`config.mk`:
```
export PLATFORM = ihp-sg13g2
export DESIGN_NAME = universal_shift_register
export DESIGN_NICKNAME = d
export VERILOG_FILES = /design/src/rtl/universal_shift_register.sv
export SDC_FILE = /design/constraint.sdc
export NUM_CORES = 1
export LEC_CHECK = 0
export BUFFER_PORTS_ARGS = -buffer_cell sg13g2_buf_4
export CAP_MARGIN = 20
export CORE_MARGIN = 25
export CORE_UTILIZATION = 35
export DETAILED_ROUTE_END_ITERATION = 7
export PLACE_DENSITY_LB_ADDON = 0.12
export SLEW_MARGIN = 5
export SYNTH_ARGS = -nofsm -noshare
export SYNTH_HDL_FRONTEND = slang
export SYNTH_SLANG_ARGS = --single-unit
```
`constraint.sdc`:
```
create_clock -name clk -period 1.3 [get_ports clk]
set_input_delay 0.325 -clock clk [delete_from_list [all_inputs] [get_ports clk]]
set_output_delay 0.325 -clock clk [all_outputs]
set_load 0.01 [all_outputs]
```
`src/rtl/universal_shift_register.sv`:
```
// rtl/universal_shift_register.sv - universal shift register with load, clear, shifts and saturating shift counter
// Optional rotate modes (100/101) are built only when USR_ROTATE_EN is defined.
module universal_shift_register #(
  parameter int WIDTH = 8,
  parameter int CW    = $clog2(WIDTH + 1)
) (
  input  logic             clk,
  input  logic             rst,
  input  logic             en,
  input  logic [2:0]       mode,
  input  logic             d0,
  input  logic             d1,
  input  logic [WIDTH-1:0] pd,
  output logic [WIDTH-1:0] q,
  output logic             so,
  output logic [CW-1:0]    cnt,
  output logic             full
);

  localparam logic [CW-1:0] CNT_MAX = CW'(WIDTH);

  logic [CW-1:0] cnt_inc;

  assign full    = (cnt == CNT_MAX);
  // Counter stops at WIDTH so it reports "fully shifted" instead of wrapping.
  assign cnt_inc = full ? cnt : cnt + CW'(1);

  always_ff @(posedge clk) begin
    if (rst) begin
      q   <= '0;
      so  <= 1'b0;
      cnt <= '0;
    end else if (en) begin
      case (mode)
        3'b001: begin
          q   <= {d1, q[WIDTH-1:1]};
          so  <= q[0];
          cnt <= cnt_inc;
        end
        3'b010: begin
          q   <= {q[WIDTH-2:0], d0};
          so  <= q[WIDTH-1];
          cnt <= cnt_inc;
        end
        3'b011: begin
          q   <= pd;
          cnt <= '0;
        end
`ifdef USR_ROTATE_EN
        3'b100: begin
          q   <= {q[0], q[WIDTH-1:1]};
          so  <= q[0];
          cnt <= cnt_inc;
        end
        3'b101: begin
          q   <= {q[WIDTH-2:0], q[WIDTH-1]};
          so  <= q[WIDTH-1];
          cnt <= cnt_inc;
        end
`endif
        3'b110: begin
          q   <= {q[WIDTH-1], q[WIDTH-1:1]};
          so  <= q[0];
          cnt <= cnt_inc;
        end
        3'b111: begin
          q   <= '0;
          so  <= 1'b0;
          cnt <= '0;
        end
        default: begin
          q   <= q;
          so  <= so;
          cnt <= cnt;
        end
      endcase
    end
  end

endmodule
```
==> results of run 1 <==
[power by group through the flow]
stage	clock, µW	combinational (µW)	sequential [µW]
3_3_place_gp	0	138	589
3_5_place_dp	0	139	589
5_1_grt	153	154	577
2_1_floorplan	0	67.2	588
4_1_cts	140	139	576
6_report	130	138	577
[worst max-delay path: stages, from the launching register on]
cell and delay, ns:
dfrbpq_1 0.26, nor4_1 0.22, buf_4 0.15
[placed cells by master, fill, tap and decap left out]
master     n
nor4_1     1
buf_1      3
nor3_1     2
nand2_1    4
a21oi_1   10
mux2_1     8
nor2b_2    1
and3_1     1
a221oi_1   1
nand2b_1   2
o21ai_1   14
inv_1      6
nand4_1    2
a22oi_1   11
nor2b_1    3
tiehi     13
nand3b_1   1
nand3_1    1
a21oi_2    1
nor2_1     3
and2_1     3
buf_2      5
dfrbpq_1  13
buf_4     29
a21o_1     1
nand2b_2   1
[final cells by class]
cell class | instances | share of cell area [%]
timing repair buffer | 34 | 22.90
clock inverter | 1 | 0.2705
multi-input combinational | 71 | 37.78
clock buffer | 3 | 1.353
tie | 13 | 4.689
sequential | 13 | 31.65
inverter | 5 | 1.353
[registers in the layout, indices dropped and copies added (netlist names)]
register  count
cnt           4
so            1
q             8
[worst paths after layout]
path / from / cells past startpoint / end
worst max-delay path: cnt[0] / 2 / full
worst min-delay path: rst / 2 / cnt[0]
worst max register to register: cnt[0] / 3 / cnt[3]
worst min register to register: q[7] / 2 / q[7]
[kinds of logic after synthesis]
group | count (synthesis)
buf+inv | 8
mux | 8
other cells | 1
flops | 13
simple gates | 25
compound gates | 38
[metal layers]
| layer | routed length, µm | global-route usage [%] | vias up |
|---|---|---|---|
| Metal1 | - | - | 433 |
| Metal2 | 1750 | 9.158 | 335 |
| Metal3 | 1499 | 5.818 | 14 |
| Metal5 | 0 | 0 | - |
| Metal4 | 33 | 0 | 0 |
[through the flow]
| step | hold WS [ns] | worst slack, ns |
|---|---|---|
| 6_report | 0.2982 | 0.1650 |
| 5_1_grt | 0.2807 | 0.05717 |
| 4_1_cts | 0.2861 | 0.1510 |
| 3_5_place_dp | 0.3291 | 0.1276 |
| 3_3_place_gp | 0.3278 | 0.1609 |
| 2_1_floorplan | 0.3109 | 0.2436 |
==> results.yml, run 1 <==
placement:
  place_hpwl_um: 2731
  dp_cells: 136
  numPortBuffers: 29
  place_area_um2: 1980
  gp_congestion: 0.4874
synthesis:
  syn_area_per_cell_um2: 15.69
  synth_warnings: 1
  synthTopCellsByArea: "dfrbpq_1 (44%), mux2_1 (10%), o21ai_1 (8.7%)"
  synth_xor_area_share_pct: 0
  synth_mux_area_share_pct: 9.953
  yosysTopAreaCell: "dfrbpq_1"
  synthSimpleGateAreaFrac_pct: 16.17
  syn_inst: 93
  synth-seq-area-share_pct: 43.67
  ys_ff_latch: 13
  yosys.cell_types.count: 24
  synth_compound_area_share_pct: 25.97
  ys_top_cells_by_count: "o21ai_1 (14), dfrbpq_1 (13), a22oi_1 (11)"
  yosysMostFrequentCell: "o21ai_1"
  synth_top_area_share_pct: 43.67
  syn_area_um2: 1459
  synth_comb_area_leader: "compound AO/OA/AOI/OAI gates"
  synth_ff_type: "dfrbpq_1"
pwr:
  p_sw_share_pct: 18.84
  total_power_uw: 845.4
  leakage_uw: 0.1264
  pwr-share-seq_pct: 68.2
  power_frac_comb_pct: 16.3
  worst_ir_drop_vdd_uv: 4054
  power_density_nw_per_um2: 420.2
  internal_power_uw: 686.0
  clockPowerShare_pct: 15.4
  power_switching_uw: 159.2
routing:
  routed_wl_um: 3283
  wl_per_cell_um: 23.45
  drt_pass1_iterations: 4
  via_count: 782
  drt_iter0_markers: 30
  ant_nets: 0
  route.detailed.drc: 0
  via_per_inst: 5.586
clocking:
  clk_latency_ns: 0.17
  cts_buffers: 3
  clkSinkCount: 13
  postCtsSetupRepairBufs: 0
  clkTransAtPathRegs_ns: 0.07
  htreeDepth: 1
  clock-root-buffer: "buf_2"
  clock_path_buffers: 2
  cts_hold_buf: 0
  cts_tree: "built"
  post_cts_resized: 0
cells_and_area:
  syn_to_final_growth_pct: 37.94
  diodes: 0
  fin_cells: 140
  multi_input_area_um2: 760.2
  fill_cells: 229
  final-seq-area_um2: 636.9
  fin_area_um2: 2012
  final_net_count: 157
  drive_above_1_share_pct: 26.43
  final_util_pct: 52.11
floorplan:
  floorplan.rows: 16
  design.portCount: 30
  die_w_um: 114.6
  die_y_um: 114.6
  die_area_um2: 13120
  nWellTaps: 0
  core_um2: 3861
  initial_utilization_pct: 37.78
setup_path:
  cp.required_ns: 0.98
  end_kind: "output pin"
  crit_type: "reg2out"
  crit_fanout: 8
  start_kind: "flop"
  cp_data_arrival_time_ns: 0.81
  regToRegSetupSlack_ns: 0.45
global_route:
  grt_pass1_vias: 842
  grt_pass1_wl_um: 5335
  antenna_found_initial: 0
  grt_overflow_total: 0
  grt_max_degree: 9
  grt_use_total_pct: 3.646
sta:
  fin_worst_skew_ns: 0.001864
  slew_viol_final: 0
  setup_viol: 0
  fmaxAchievable_mhz: 881.1
  tightestPinTransition_ns: 0.1930
  drv_fanout: 0
  fin_tns_setup_ns: 0
  slew_headroom_pct: 92.30
  rsz0062_at_grt: "no"
  hold_violations: 0
  min_period_over_period_pct: 87.30
  final.min_clock_period_ns: 1.135
flow_run:
  maxCapViolations: 0
worst_hold_path:
  hold_class: "in2reg"
run_status:
  status: "finished clean"
(Power assumes the default switching activity.)
==> inputs of run 2 (changes only) <==
- RECOVER_POWER: not set -> 100
==> run 2 against run 1 <==
Via count is 1.2% higher; register-to-register slack about the same; first-iteration DRC count grew 30%; die area unchanged; largest power group unchanged.
==> results.yml, run 2 (synthesis gave the netlist of run 1 again) <==
run_status:
  status: "finished clean"
clocking:
  clock_path_buffers: 2
  cts_tree: "built"
  clk_latency_ns: 0.17
  htreeDepth: 1
  postCtsSetupRepairBufs: 0
  post_cts_resized: 0
  clkTransAtPathRegs_ns: 0.08
  clkSinkCount: 13
  clock-root-buffer: "buf_2"
  cts_hold_buf: 0
  cts_buffers: 3
pwr:
  leakage_uw: 0.1253
  total_power_uw: 835.4
  power_density_nw_per_um2: 425.1
  worst_ir_drop_vdd_uv: 4086
floorplan:
  die_area_um2: 13120
  die_w_um: 114.6
  nWellTaps: 0
  die_y_um: 114.6
  core_um2: 3861
  design.portCount: 30
  initial_utilization_pct: 37.78
  floorplan.rows: 16
cells_and_area:
  fill_cells: 236
  diodes: 0
  regMostFlops: "q"
  final_net_count: 157
  top_regs: "q: 8 flops, cnt: 4 flops, so: 1 flops"
  final-seq-area_um2: 636.9
  largest_register_ffs: 8
  final_cell_mix: "buf_4 (15), o21ai_1 (14), dfrbpq_1 (13), tiehi (13)"
  multi_input_area_um2: 749.3
  syn_to_final_growth_pct: 34.70
  fin_area_um2: 1965
  final_common_cell: "buf_4"
  drive_above_1_share_pct: 15.00
routing:
  ant_nets: 0
  drt_iter0_markers: 39
  drt_pass1_iterations: 4
  via_count: 791
  metal2Wirelength_um: 1728
  routed_wl_um: 3311
  via_per_inst: 5.650
  route.metal4.wl_um: 60
  route.detailed.drc: 0
  wl_per_cell_um: 23.65
  metal3_length_um: 1521
flow_run:
  maxCapViolations: 0
placement:
  place_area_um2: 1980
  gp_congestion: 0.4874
  numPortBuffers: 29
  post-place-ws_ns: 0.1276
  place_hpwl_um: 2731
setup_path:
  end_kind: "output pin"
  cp_data_arrival_time_ns: 0.82
  cp.required_ns: 0.98
  rr_worst_depth: 3
  r2r_start: "cnt[0]"
  regToRegSetupSlack_ns: 0.45
  crit_type: "reg2out"
  reg2reg_to: "cnt[3]"
  crit_fanout: 8
  start_kind: "flop"
sta:
  fmaxAchievable_mhz: 869.9
  rsz0062_at_grt: "no"
  fin_worst_skew_ns: 0.001889
  setup_ws_ns: 0.1505
  final.min_clock_period_ns: 1.150
  slew_viol_final: 0
  fin_tns_setup_ns: 0
  min_period_over_period_pct: 88.43
  slew_headroom_pct: 88.43
  hold_violations: 0
  holdWs_ns: 0.2968
  drv_fanout: 0
  setup_viol: 0
  tightestPinTransition_ns: 0.2901
global_route:
  grt_use_total_pct: 3.646
  grt_pass1_vias: 842
  grt_pass1_wl_um: 5335
  grt_max_degree: 9
  grt_overflow_total: 0
  antenna_found_initial: 0
worst_hold_path:
  hold_class: "in2reg"
  holdCritStartpoint: "rst"
  hold-path-endpoint: "cnt[1]"
  hold_path_depth: 2
run 2: cell count changes in the layout (fill, tap and decap cells not counted), sizes merged:
cell / previous run / this run
dlygate4sd2: 0 / 8
dlygate4sd1: 0 / 1
buf: 37 / 28
run 2: per-stage QoR:
stage / utilization (%) / std cells
floorplan: - / 105
global placement: 51.27 / 136
detailed placement: 51.27 / 136
CTS: 52.11 / 140
global route: 50.89 / 140
finish: 50.89 / 140
run 2: worst max path at each step:
stage	from	to	slack, ns	cells after the start
2_1_floorplan	mode[2]	cnt[3]	0.24	4
3_3_place_gp	mode[2]	cnt[3]	0.16	5
3_5_place_dp	mode[2]	cnt[3]	0.13	5
4_1_cts	cnt[0]	full	0.15	2
5_1_grt	cnt[0]	full	0.05	2
6_report	cnt[0]	full	0.15	2
run 2: layer usage:
metal,part of all wire (%),track usage (%)
Metal5,0,0
Metal4,1.8,0
Metal3,46,5.818
Metal2,52,9.158
run 2: layout make-up:
class | instances | area share, %
sequential | 13 | 32.41
inverter | 5 | 1.385
timing repair buffer | 34 | 21.61
tie | 13 | 4.801
multi-input combinational | 71 | 38.13
clock inverter | 1 | 0.2770
clock buffer | 3 | 1.385
run 2: report_power, final:
group	switching, µW	internal (µW)
clock	80.8	48.8
sequential	13.9	561
combinational	61.5	68.8
total	156	679
run 2: critical path, stage by stage (launching register included):
cell and delay, ns:
dfrbpq_1 0.26, nor4_1 0.19, dlygate4sd1_1 0.20
